<file path="src/rtl/uart_bus_master.sv">
// uart_bus_master: turns single-byte send/receive commands into polled UART register accesses
module uart_bus_master #(
  parameter int ACK_TIMEOUT = 16,
  parameter int POLL_GAP    = 4,
  parameter int POLL_LIMIT  = 0
) (
  input  logic        clk,
  input  logic        rst,
  input  logic        cmd_valid,
  output logic        cmd_ready,
  input  logic        cmd_op,
  input  logic [7:0]  cmd_data,
  output logic        rsp_valid,
  output logic [7:0]  rsp_data,
  output logic        rsp_err,
  output logic        bus_cs,
  output logic        bus_as,
  output logic        bus_rw,
  output logic        bus_addr,
  output logic [31:0] bus_wr_data,
  input  logic [31:0] bus_rd_data,
  input  logic        bus_rdy
);
  typedef enum logic [2:0] {IDLE, POLL, GAP, XFER, CLR, DONE} state_t;
  state_t state, nstate;
  logic op;
  logic [7:0] data, rx_byte;
  logic [15:0] tcnt, gcnt, pcnt;
  logic ack, tmo, ready_ok, limit_hit, fail, access, unused_bits;
  assign unused_bits = ^bus_rd_data[31:8];
  assign ack = bus_cs && bus_rdy;
  assign tmo = bus_cs && !bus_rdy && int'(tcnt) + 1 >= ACK_TIMEOUT;
  assign ready_ok = op ? bus_rd_data[0] : !bus_rd_data[3];
  assign limit_hit = POLL_LIMIT != 0 && int'(pcnt) + 1 == POLL_LIMIT;
  assign fail = tmo || (state == POLL && ack && !ready_ok && limit_hit);
  // an access starts only from an idle bus, so back-to-back accesses always get a cs-low cycle
  assign access = nstate inside {POLL, XFER, CLR};

  always_ff @(posedge clk)
    state <= !rst ? IDLE : nstate;

  always_comb begin
    nstate = state;
    case (state)
      IDLE: nstate = cmd_valid ? POLL : IDLE;
      POLL: nstate = tmo ? DONE : !ack ? POLL : ready_ok ? XFER : limit_hit ? DONE : GAP;
      GAP:  nstate = int'(gcnt) + 1 >= POLL_GAP ? POLL : GAP;
      XFER: nstate = tmo || (ack && !op) ? DONE : ack ? CLR : XFER;
      CLR:  nstate = tmo || ack ? DONE : CLR;
      DONE: nstate = IDLE;
      default: nstate = IDLE;
    endcase
  end

  always_comb begin
    cmd_ready = state == IDLE;
    rsp_valid = state == DONE;
  end

  always_ff @(posedge clk) begin
    if (!rst) begin
      {op, data, rx_byte, tcnt, gcnt, pcnt} <= '0;
      {bus_cs, bus_as, bus_rw, bus_addr, bus_wr_data} <= '0;
      {rsp_data, rsp_err} <= '0;
    end else begin
      if (state == IDLE && cmd_valid) begin
        op <= cmd_op;
        data <= cmd_data;
        pcnt <= '0;
        rx_byte <= '0;
      end
      if (bus_cs) begin
        tcnt <= tcnt + 1'b1;
        if (ack || tmo) {bus_cs, bus_as, bus_rw, bus_addr, bus_wr_data} <= '0;
      end else if (access) begin
        tcnt <= '0;
        bus_cs <= 1'b1;
        bus_as <= 1'b1;
        bus_rw <= nstate == CLR || (nstate == XFER && !op);
        bus_addr <= nstate == XFER;
        bus_wr_data <= nstate == XFER && !op ? {24'h0, data} : 32'h0;
      end
      if (state == POLL && ack) pcnt <= pcnt + 1'b1;
      if (state == XFER && ack) rx_byte <= bus_rd_data[7:0];
      gcnt <= state == GAP ? gcnt + 1'b1 : '0;
      if (nstate == DONE && state != DONE) begin
        rsp_err <= fail;
        rsp_data <= fail || state != CLR ? 8'h0 : rx_byte;
      end
    end
  end
endmodule
</file>
<file path="config.mk">
export PLATFORM = ihp-sg13g2
export DESIGN_NAME = uart_bus_master
export DESIGN_NICKNAME = d
export VERILOG_FILES = /design/src/rtl/uart_bus_master.sv
export SDC_FILE = /design/constraint.sdc
export NUM_CORES = 1
export LEC_CHECK = 0
export BUFFER_PORTS_ARGS = -buffer_cell sg13g2_buf_2
export CAP_MARGIN = 40
export CELL_PAD_IN_SITES_DETAIL_PLACEMENT = 1
export CELL_PAD_IN_SITES_GLOBAL_PLACEMENT = 1
export CORE_MARGIN = 25
export CORE_UTILIZATION = 47
export CTS_BUF_LIST = sg13g2_buf_4
export DETAILED_ROUTE_END_ITERATION = 7
export HOLD_SLACK_MARGIN = 0.02
export PLACE_DENSITY = 0.88
export SLEW_MARGIN = 20
export SYNTH_ARGS = -nofsm -noshare
export SYNTH_HDL_FRONTEND = slang
export SYNTH_SLANG_ARGS = --single-unit
</file>
<file path="constraint.sdc">
create_clock -name clk -period 2.55 [get_ports clk]
set_clock_uncertainty 0.15 [all_clocks]
set_input_delay 0.1275 -clock clk [delete_from_list [all_inputs] [get_ports clk]]
set_output_delay 0.1275 -clock clk [all_outputs]
set_load 0.02 [all_outputs]
</file>
# --- Word level (Yosys, flattened, before mapping) ---
# Index checks and enable logic that the tools add are counted.
# W data, S select, Z words.
classes:
  n_addsub: 4
  n_eq_ne: 12
  mux: 29
  n_reduce_logical: 21
  magnitude_cmp: 2
op_table:
  columns: ["op", "n"]
  rows:
  - ["$mux W32", 3]
  - ["$add A16 B1 Y17 const B", 2]
  - ["$add A16 B1 Y16 const B", 2]
  - ["$mux W16", 2]
  - ["$mux W8", 4]
  - ["$ge A17 B3 Y1 const B", 1]
  - ["$ge A17 B5 Y1 const B", 1]
  - ["$pmux W3 S5", 1]
  - ["$mux W1", 14]
  - ["$eq A3 B3 Y1 const B", 4]
  - ["$eq A3 B2 Y1 const B", 3]
  - ["$mux W3", 3]
  - ["$logic_and A1 B1 Y1", 8]
  - ["$eq A3 B1 Y1 const B", 2]
  - ["$ne A3 B3 Y1 const B", 2]
  - ["$logic_or A1 B1 Y1", 4]
  - ["$mux W2", 2]
  - ["$reduce_and A2 Y1", 2]
  - ["$reduce_bool A2 Y1", 2]
  - ["$logic_not A1 Y1", 3]
  - ["$logic_not A3 Y1", 1]
  - ["$reduce_bool A3 Y1", 1]
  - ["$ne A2 B1 Y1 const B", 1]
word_totals:
  out_inout_bits: 47
  register_bits: 97
  elab_cells: 81
  inputBits: 45

# --- Depth between registers and ports, before layout ---
# Gate-level depths: netlist (run 1).
logic_depth:
  depth_word: 11
  ltp_mapped: 8
  mapped_depth_nobuf: 6

# --- Least setup slack after synthesis (run 1) ---
# Ideal clock, no wire load.
synth_timing:
  kind: "reg-to-reg"
  start: "reg state[2]"
  end: "reg rsp_err"
  setup_ns: 0.122
  stages_incl_launch_ff: 7
  t_arrival_ns: 1.199
  synth_period_minus_slack_ns: 1.470
  path_slack_ns: 1.080
  required_ns: 2.278
  n_path_buf: 1
  cell_sequence: "dfrbpq_1 > nand2b_1 > nor3_1 > nor3_1 > o21ai_1 > buf_4 > mux2_1"
synth_between:
  elab_chain_len: 4
  word_cells_on_any_way: 9
  classes_between: "eq/ne: 6; mux: 1; reduce/logical: 2"
synth_rtl:
  columns: ["element", "line_no", "source"]
  rows:
  - ["start, declared", "25", "state_t state, nstate;"]
  - ["start signal, assigned", "40", "state <= !rst ? IDLE : nstate;"]
  - ["$eq A3 B3 Y1, or another cell as far along", "44", "case (state)"]
  - ["$pmux W3 S5", "44", null]
  - ["$eq A3 B3 Y1", "86", "if (nstate == DONE && state != DONE) begin"]
  - ["$logic_and A1 B1 Y1 (*)", "86", null]
  - ["end signal, assigned", "87", "rsp_err <= fail;"]
  - ["end, declared", "15", "output logic rsp_err,"]
# Every way passes the cells marked *; elsewhere a longest branch is shown, timed or not.
# A chain may end at the register's enable or synchronous reset.

# --- Final worst setup path (run 1) ---
layout_timing:
  start: "reg bus_cs"
  end: "reg bus_wr_data[2]"
layout_between:
  elab_chain_len: 10
  word_cells_on_any_way: 23
  classes_between: "eq/ne: 4; mux: 9; reduce/logical: 10"
layout_rtl:
  columns: ["element", "line_no", "source"]
  rows:
  - ["start, declared", "16", "output logic bus_cs,"]
  - ["start signal, assigned", "63", "{bus_cs, bus_as, bus_rw, bus_addr, bus_wr_data} <= '0;"]
  - ["start signal, assigned", "74", "if (ack || tmo) {bus_cs, bus_as, bus_rw, bus_addr, bus_wr_data} <= '0;"]
  - ["start signal, assigned", "77", "bus_cs <= 1'b1;"]
  - ["$logic_and A1 B1 Y1, on equally long branches", "32, 31", null]
  - ["$logic_and A1 B1 Y1, on equally long branches", "32, 48", null]
  - ["$logic_or A1 B1 Y1, on equally long branches", "49, 74, 48", null]
  - ["$mux W1 / $mux W3 (equally long branches)", "49, 48", null]
  - ["$pmux W3 S5", "44", null]
  - ["$eq A3 B2 Y1", "37, 81", null]
  - ["$logic_and A1 B1 Y1", "81", "bus_wr_data <= nstate == XFER && !op ? {24'h0, data} : 32'h0;"]
  - ["$mux W8", "81", null]
  - ["$mux W32", "75", "end else if (access) begin"]
  - ["$mux W32", "72", "if (bus_cs) begin"]
  - ["end signal, assigned", "81", null]
  - ["end, declared", "20", "output logic [31:0] bus_wr_data,"]
# Several ways; a longest one is shown, not always the timed one. The select of a mux whose other input is x is not followed.

==> flow_summary.yaml, run 1 <==
run_status:
  status: "finished, violations left"
  violations: "fanout limit"
routing:
  viasPerCell: 5.54
  drtIter0Drc: 178
  dr_wl_metal4_um: 304
  route.metal3.wl_um: 5500
  drc: 0
  final_antenna_net_count: 0
  vias: 3244
  firstDrtPassIters: 4
  wl_um: 14700
  wl_metal2_um: 8860
  wl_per_cell_um: 25.0
timing:
  relSlewSlack: 0.803
  fmaxAchievable_ghz: 0.508
  finalSetupViolations: 0
  rsz0062_at_grt: "no"
  maxSlewViolCount: 0
  final-hold-violation-count: 0
  min_period_ps: 1970
  drv_fanout: 1
  fin_crit_sh: 0.772
  worst_slew_pin_slew_ps: 495
  final.setup.tns_ps: 0
logic_synthesis:
  syn_inst: 418
  yosysWarnings: 1
  syn_area_per_cell_um2: 16.2
  synth_area_um2: 6750
  synthFlopType: "dfrbpq_1"
  synth.distinct_cells: 32
  synth_seq_area_share: 0.530
  ys_seq_elements: 73
finish:
  fillerInstances: 958
  seqCellArea_um2: 3580
  syn_to_final_growth_pct: 23.5
  multi_input_area_um2: 2780
  drive_gt1_frac: 0.114
  diodes: 0
  utilization: 0.598
  fin_nets: 626
clock_network:
  post-cts-setup-buffers: 0
  cts_resized: 0
  cts_tree: "done"
  htree_num_levels: 4
  cts_buffer_depth: 2
  root_buffer: "buf_4"
  numCtsBuffers: 17
  holdBufCountCts: 21
  clock_latency_ps: 300
  clkTransAtPathRegs_ps: 50
  clock-sinks: 73
grt:
  overflow: 0
  antenna_found_initial: 0
  grt_pass1_vias: 3360
  track_usage: 0.0708
  grt_max_degree: 17
  grt_first_pass_wirelength_um: 23000
power:
  power.share.switching: 0.184
  vdd_drop_max_uv: 4700
  sequentialPowerShare: 0.684
  switchingPower_mw: 0.427
  p_int_mw: 1.89
  power_density_nw_per_um2: 278
  p_clk_frac: 0.228
  p_comb_frac: 0.088
  leakage_nw: 323
place:
  port_buffers: 43
  place_hpwl_um: 11000
  gp_congestion: 0.496
setup_path:
  critPathLaunch: "bus_cs"
  cp_max_fo: 8
  cp_slowest_cell: "a221oi_1"
  reg2reg_from: "bus_cs"
  cp_num_buf_inv: 1
  worstPathRequired_ps: 2560
  arrival_ps: 1980
  crit_family: "compound AO/OA/AOI/OAI gates"
  crit_chain: "nand2_1 -> o21ai_1 -> nand3_1 -> a221oi_1 -> buf_1 -> nand3_1 -> a21oi_1"
  cpPeakStageDelay_ps: 440
  crit_top_cell: "nand3_1"
  end_kind: "flop"
  crit_type: "flop to flop"
  start_kind: "flop"
die:
  core_um2: 13900
  rows: 31
  fp.dieH_um: 170
  ios: 92
  die_area_um2: 28900
  well_tap_count: 0
  start_util: 0.484
  die_w_um: 170
hold_path:
  holdCritStartpoint: "cmd_valid"
  hp-class: "input port to flop"
flow_run:
  cap_violations: 0
## placed cells by master (no fill, tap or decap), types with 4 or more instances in the layout
cell,count
buf_2,43
dfrbpq_1,73
dlygate4sd3_1,21
and2_1,18
o21ai_1,20
a21oi_1,49
nand3_1,39
inv_1,16
xnor2_1,9
and3_1,5
buf_1,29
tiehi,73
mux2_1,5
xor2_1,7
nand2_1,46
nand2b_1,4
nand4_1,10
nand3b_1,5
a221oi_1,4
nor3_1,9
nor4_1,5
nor2_1,36
buf_4,17
tielo,24
## logic make-up (layout without fill, tap and decap cells)
logic type | Yosys count | after routing | share of synthesized area
flip-flops | 73 | 73 | 0.530
AO/OA/AOI/OAI | 75 | 75 | 0.105
buffers and inverters | 53 | 126 | 0.0562
AND/OR/NAND/NOR | 194 | 194 | 0.259
multiplexers | 5 | 5 | 0.0134
other | 2 | 97 | 0.00215
XOR/XNOR | 16 | 16 | 0.0344
## power groups by stage
| stage | clock (mW) | combinational [mW] | sequential, mW |
|---|---|---|---|
| 5_1_grt | 0.595 | 0.228 | 1.59 |
| 6_report | 0.528 | 0.204 | 1.59 |
| 2_1_floorplan | 0 | 0.125 | 1.60 |
| 4_1_cts | 0.537 | 0.198 | 1.58 |
| 3_3_place_gp | 0 | 0.170 | 1.60 |
| 3_5_place_dp | 0 | 0.177 | 1.61 |
## Yosys cell counts (5+ instances only)
library cell | count | area share
nor2_1 | 36 | 0.039
xor2_1 | 7 | 0.015
and2_1 | 18 | 0.024
mux2_1 | 5 | 0.013
nor4_1 | 5 | 0.0081
nand4_1 | 10 | 0.016
xnor2_1 | 9 | 0.019
and3_1 | 5 | 0.0094
nand3b_1 | 5 | 0.0094
buf_1 | 41 | 0.044
dfrbpq_1 | 73 | 0.53
nand2_1 | 46 | 0.049
inv_1 | 9 | 0.0073
nand3_1 | 39 | 0.052
nor3_1 | 9 | 0.012
a21oi_1 | 49 | 0.066
o21ai_1 | 20 | 0.027
## flip-flops by register name, indices dropped and copies added, names as in the netlist
| signal | flops |
|---|---|
| gcnt | 16 |
| tcnt | 16 |
| bus_wr_data | 8 |
| data | 8 |
| rsp_data | 8 |
| rx_byte | 8 |
| state | 3 |
| bus_addr | 1 |
| bus_as | 1 |
| bus_cs | 1 |
| bus_rw | 1 |
| op | 1 |
| rsp_err | 1 |
## per-layer routing
layer,global-route usage,part of all wire
Metal2,0.200,0.60
Metal3,0.0941,0.38
Metal4,0.00157,0.021
Metal5,0,0
## final cells by class
class | count | share of cell area
Clock buffer | 17 | 0.0296
Clock inverter | 7 | 0.00457
Inverter | 9 | 0.00587
Multi-Input combinational cell | 290 | 0.334
Sequential cell | 73 | 0.429
Tie cell | 97 | 0.0844
Timing Repair Buffer | 93 | 0.113
## worst register-to-register path: cells and delay by family (launching register included)
family	cells	stage delay (ps)
simple gates	3	440
flops	1	290
compound gates	3	730
buf+inv	1	240
## final timing paths
path	endpoint	slack [ps]	cells past startpoint
worst max-delay path	bus_wr_data[2]	580	7
worst min-delay path	op	70	4
worst max register to register	bus_wr_data[2]	580	7
worst min register to register	bus_wr_data[1]	140	2
## stage by stage
stage                     instances  worst slack (ps)  total power, mW  hold WS, ps  area, um2
after global routing            586               456             2.41         56.8       8340
after CTS                       586               604             2.32         50.6       8340
final                           586               581             2.32         69.5       8340
after global placement          541               744             1.77          129       7710
after floorplan                 513              1080             1.73         83.3       7440
after detailed placement        541               665             1.78          136       7710
Power figures use the tool's default switching activity.
==> run 2, diff against run 1 <==
--- a/config.mk
+++ b/config.mk
@@ -5,16 +5,17 @@
 export SDC_FILE = /design/constraint.sdc
 export NUM_CORES = 1
 export LEC_CHECK = 0
+export ABC_AREA = 1
 export BUFFER_PORTS_ARGS = -buffer_cell sg13g2_buf_2
 export CAP_MARGIN = 40
 export CELL_PAD_IN_SITES_DETAIL_PLACEMENT = 1
 export CELL_PAD_IN_SITES_GLOBAL_PLACEMENT = 1
 export CORE_MARGIN = 25
-export CORE_UTILIZATION = 47
+export CORE_UTILIZATION = 39
 export CTS_BUF_LIST = sg13g2_buf_4
 export DETAILED_ROUTE_END_ITERATION = 7
 export HOLD_SLACK_MARGIN = 0.02
-export PLACE_DENSITY = 0.88
+export PLACE_DENSITY = 0.79
 export SLEW_MARGIN = 20
 export SYNTH_ARGS = -nofsm -noshare
 export SYNTH_HDL_FRONTEND = slang
==> constraint.sdc (replaced) <==
create_clock -name clk -period 1.7 [get_ports clk]
set_clock_uncertainty 0.15 [all_clocks]
set_input_delay 0.085 -clock clk [delete_from_list [all_inputs] [get_ports clk]]
set_output_delay 0.085 -clock clk [all_outputs]
set_load 0.02 [all_outputs]
==> run 2 against run 1 <==
Critical path depth up 12. Sequential power up 50%. Via count up 19%. Register-to-register slack worse by 1400 ps. Core utilization up 1.8 points. The flow finishes with violations (fanout limit, setup timing). Critical endpoint is now bus_wr_data[3]. Count of clock-buffer cells in the layout unchanged. Cell area up 18%. Clock power up 61%.
==> flow_summary.yaml, run 2 <==
timing:
  rsz0062_at_grt: "yes"
  fmaxAchievable_ghz: 0.392
  min_period_ps: 2550
  fin_crit_sh: 1.50
  finalSetupViolations: 44
  drv_fanout: 1
  final-hold-violation-count: 0
  maxSlewViolCount: 0
  setup_ws_ps: -853
  worst_slew_pin_slew_ps: 358
  relSlewSlack: 0.857
finish:
  fillerInstances: 1154
  reg_top3: "gcnt: 16 flops, tcnt: 16 flops"
  fin_cells: 739
  fin_nets: 771
  final_cell_mix: "buf_1, tiehi, dfrbpq_1, buf_2, inv_1"
  mostFrequentLayoutCell: "buf_1"
  final_area_um2: 9880
  drive_gt1_frac: 0.275
  syn_to_final_growth_pct: 51.1
  diodes: 0
power:
  power_density_nw_per_um2: 368
  vdd_drop_max_uv: 7020
  leakage_nw: 349
clock_network:
  cts_tree: "done"
  htree_num_levels: 4
  clock_latency_ps: 290
  root_buffer: "buf_4"
  numCtsBuffers: 17
  clock-sinks: 73
  clkTransAtPathRegs_ps: 50
  cts_buffer_depth: 2
die:
  core_um2: 16000
  well_tap_count: 0
  die_area_um2: 32200
  start_util: 0.408
  ios: 92
  die_w_um: 180
  rows: 33
  fp.dieH_um: 180
flow_run:
  cap_violations: 0
routing:
  final_antenna_net_count: 0
  wl_per_cell_um: 26.8
  vias: 3850
  firstDrtPassIters: 4
  wl_um: 19800
  drtIter0Drc: 282
  viasPerCell: 5.21
  drc: 0
logic_synthesis:
  synth.distinct_cells: 29
  synth_top_area_frac: 0.547
  yosysWarnings: 1
  ys_seq_elements: 73
  synth_area_um2: 6540
  synthFlopType: "dfrbpq_1"
  synth_area_leaders: "dfrbpq_1, a21oi_1, nand2_1, nor2_1, buf_1"
  syn_inst: 433
  syn_area_per_cell_um2: 15.1
  yosysMostFrequentCell: "dfrbpq_1"
  synth_seq_area_share: 0.547
  netlist.top_cell.by_area: "dfrbpq_1"
  synth_common_cells: "dfrbpq_1, nand2_1, nor2_1"
hold_path:
  hp-class: "input port to flop"
  holdPathEnd: "bus_cs"
  holdCritStartpoint: "bus_rdy"
  holdPathStages: 4
grt:
  track_usage: 0.0767
  antenna_found_initial: 0
  grtUsagemetal2: 0.220
  grt_max_degree: 17
  grtUsagemetal4: 0.00156
  grt_pass1_vias: 4003
  grt_first_pass_wirelength_um: 27600
  busiest_layer: "Metal2"
  grt_util_metal3: 0.0993
  overflow: 0
setup_path:
  crit_type: "flop to flop"
  end_kind: "flop"
  r2r-end: "bus_wr_data[3]"
  rrSetupSlack_ps: -850
  start_kind: "flop"
  cp_max_fo: 4
  arrival_ps: 2570
  reg2reg_from: "tcnt[0]"
  worstPathRequired_ps: 1710
  ff2ff_path_depth: 19
place:
  dpl_cell_area_um2: 8150
  port_buffers: 43
  placedCellCount: 628
  pre_cts_ws_ps: -577
  gp_congestion: 0.503
  place_hpwl_um: 11800
run_status:
  violations: "fanout limit, setup timing"
  status: "finished, violations left"
run 2: cells by family after synthesis:
logic type,count (synthesis),synth area share
DFF,73,0.547
other,2,0.00222
AOI/OAI and AO/OA,76,0.109
xor gates and xnor gates,10,0.0222
buffers and inverters,81,0.0821
and+or+nand+nor,191,0.237
run 2: area by class of cell:
type | instances | area [um2] | share of cell area
inverter | 42 | 256 | 0.0259
clock inverter | 15 | 81.6 | 0.00826
tie | 97 | 704 | 0.0712
multi-input combinational | 277 | 2840 | 0.287
clock buffer | 17 | 247 | 0.0250
timing repair buffer | 218 | 2170 | 0.220
sequential | 73 | 3590 | 0.363
run 2: layer usage:
layer   wire length (um)  up-vias
Metal3              6670      135
Metal4               932        0
Metal1                 -     1947
Metal5                 0        -
Metal2             12200     1768
run 2: where the power goes:
part           internal (mW)  switching, mW
Clock                  0.391          0.457
Combinational          0.163          0.236
Sequential              2.37         0.0221
Total                   2.92          0.715
run 2: worst max-delay path by stage:
stage | from | end | cells past startpoint
2_1_floorplan | tcnt[0] | bus_wr_data[0] | 18
3_3_place_gp | tcnt[0] | tcnt[15] | 23
3_5_place_dp | tcnt[0] | bus_wr_data[6] | 17
4_1_cts | tcnt[0] | bus_wr_data[6] | 21
5_1_grt | tcnt[0] | bus_wr_data[3] | 19
6_report | tcnt[0] | bus_wr_data[3] | 19
run 2: worst max-delay path, cell delays in order, from the launching register on:
cell,delay (ps)
dfrbpq_2,210
buf_1,90
nand3_1,110
nor2_2,80
nand4_1,170
nor2b_2,110
nand3_1,90
buf_4,110
xnor2_1,140
nand3_1,170
nand2_1,80
nand2_2,120
inv_2,60
nand2_2,50
o21ai_1,70
nand3_1,210
nor2_2,160
buf_8,120
nand2_1,60
a21oi_1,70
run 2: timing repair:
action                                 4_1_cts  5_1_grt
setup buffers                               50       19
pin swaps                                   23       31
endpoints found under the hold margin       24        0
setup endpoints to repair                   44       47
hold buffers                                24        0
resized for setup                           62       57
run 2: metrics by stage:
stage               power (mW)  TNS (ps)   util  hold WS, ps
finish                    3.63    -29280  0.616         89.2
global route              3.76    -38610  0.616         82.9
CTS                       3.58    -19150  0.595         17.1
detailed placement        2.68    -19910  0.508          124
global placement          2.67    -16840  0.508          126
floorplan                 2.59    -11050      -         44.9
==> run 3, diff against run 2 <==
--- a/config.mk
+++ b/config.mk
@@ -10,12 +10,12 @@
 export CAP_MARGIN = 40
 export CELL_PAD_IN_SITES_DETAIL_PLACEMENT = 1
 export CELL_PAD_IN_SITES_GLOBAL_PLACEMENT = 1
-export CORE_MARGIN = 25
 export CORE_UTILIZATION = 39
 export CTS_BUF_LIST = sg13g2_buf_4
 export DETAILED_ROUTE_END_ITERATION = 7
 export HOLD_SLACK_MARGIN = 0.02
 export PLACE_DENSITY = 0.79
+export RECOVER_POWER = 25
 export SLEW_MARGIN = 20
 export SYNTH_ARGS = -nofsm -noshare
 export SYNTH_HDL_FRONTEND = slang
==> run 3 against run 2 <==
The run still ends with fanout limit, setup timing unresolved. Hold slack worse by 17 ps. Die area is 16% lower. Cell area is 3.7% lower.
==> flow_summary.yaml, run 3 (synthesis results as in run 2) <==
routing:
  firstDrtPassIters: 4
  wl_per_cell_um: 22.6
  wl_um: 15800
  final_antenna_net_count: 0
  dr_wl_metal4_um: 575
  vias: 3527
  top_layer_used: "Metal4"
  route.metal3.wl_um: 5600
  drtIter0Drc: 138
  viasPerCell: 5.05
  wl_metal2_um: 9590
  drc: 0
clock_network:
  htree_num_levels: 4
  cts_tree: "done"
  clkTransAtPathRegs_ps: 50
  root_buffer: "buf_4"
  clock-sinks: 73
  clock_latency_ps: 290
  cts_buffer_depth: 2
  numCtsBuffers: 17
timing:
  worst_slew_pin_slew_ps: 341
  maxSlewViolCount: 0
  finalSetupViolations: 44
  timing.hold.ws_ps: 72.5
  final-hold-violation-count: 0
  fmaxAchievable_ghz: 0.447
  final.setup.tns_ps: -19520
  min_period_ps: 2240
  relSlewSlack: 0.864
  drv_fanout: 1
  setup_ws_ps: -540
  rsz0062_at_grt: "yes"
  fin_crit_sh: 1.32
finish:
  syn_to_final_growth_pct: 45.5
  fin_nets: 730
  mostFrequentLayoutCell: "buf_1"
  reg_top3: "gcnt: 16 flops, tcnt: 16 flops"
  final_cell_mix: "buf_1, tiehi, dfrbpq_1, inv_1, buf_2"
  drive_gt1_frac: 0.281
  diodes: 0
grt:
  grt_first_pass_wirelength_um: 24900
  grt_max_degree: 17
  track_usage: 0.0814
  grt_pass1_vias: 3830
  overflow: 0
  antenna_found_initial: 0
setup_path:
  crit_chain: "nand3_1 -> nor2_2 -> nand4_1 -> nor2b_2 -> nand3_1 -> buf_4 -> xnor2_1 -> nand3_1 -> nand2_1 -> nand2_2 -> a21oi_2 -> inv_2 -> nand2_2 -> nand3_1 -> buf_2 -> nand3_1 -> a21oi_2"
  reg2reg_from: "tcnt[0]"
  critPathLaunch: "tcnt[0]"
  arrival_ps: 2250
  cpPeakStageDelay_ps: 190
  cp_max_fo: 5
  cp_slowest_cell: "dfrbpq_2"
  crit_type: "flop to flop"
  worstPathRequired_ps: 1710
  start_kind: "flop"
  crit_top_cell: "nand3_1"
  end_kind: "flop"
run_status:
  status: "finished, violations left"
  violations: "fanout limit, setup timing"
die:
  core_um2: 16100
  start_util: 0.406
  die_area_um2: 27100
  ios: 92
  fp.dieH_um: 165
  well_tap_count: 0
  rows: 33
  die_w_um: 165
place:
  place_hpwl_um: 10700
  port_buffers: 43
  gp_congestion: 0.490
  pre_cts_ws_ps: -476
power:
  leakage_nw: 379
  total_power_mw: 3.59
  vdd_drop_max_uv: 5000
  power_density_nw_per_um2: 377
hold_path:
  holdCritStartpoint: "cmd_valid"
  hp-class: "input port to flop"
flow_run:
  cap_violations: 0
## run 3: cell types whose count changed in the layout (fill, tap and decap cells not counted), sizes merged
cell / delta
dlygate4sd3: -2
buf: -39
## run 3: area by class of cell
class	instances	area [um2]
clock buffer	17	247
clock inverter	15	81.6
fill	1146	6590
inverter	42	254
multi-input combinational	277	2860
sequential	73	3580
tie	97	704
timing repair buffer	177	1790
## run 3: power by group
part / switching (mW) / internal [mW]
clock: 0.460 / 0.392
sequential: 0.0175 / 2.36
combinational: 0.211 / 0.144
total: 0.689 / 2.90
## run 3: metrics by stage
stage                     instance area [um2]   util  std cells
final                                    9520  0.591        698
after global routing                     9520  0.591        698
after floorplan                          7340      -        528
after global placement                   8140  0.505        621
after detailed placement                 8140  0.505        621
after CTS                                9370  0.582        696
## run 3: final timing paths
path                                  endpoint  slack (ps)  cells past startpoint
worst max-delay path            bus_wr_data[1]        -540                     17
worst min-delay path                        op          70                      5
worst max register to register  bus_wr_data[1]        -540                     17
worst min register to register         data[3]         150                      2
## run 3: what timing repair did
| item | CTS | global route |
|---|---|---|
| hold buffers | 22 | 0 |
| pin swaps | 32 | 34 |
| setup buffers | 30 | 12 |
| gates resized for setup | 76 | 38 |
| endpoints found under the hold margin | 22 | 0 |
| endpoints found under the setup margin | 44 | 48 |
## run 3: critical path: cells and delay by family, from the launching register on
kind,cells,cell delay [ps]
compound gates,2,200
xor+xnor,1,100
buf+inv,3,310
flops,1,190
simple gates,11,1160
## run 3: per-layer routing
| metal | global-route usage | vias up |
|---|---|---|
| Metal2 | 0.229 | 1589 |
| Metal4 | 0.00270 | 0 |
| Metal1 | - | 1871 |
| Metal3 | 0.108 | 67 |
| Metal5 | 0 | - |
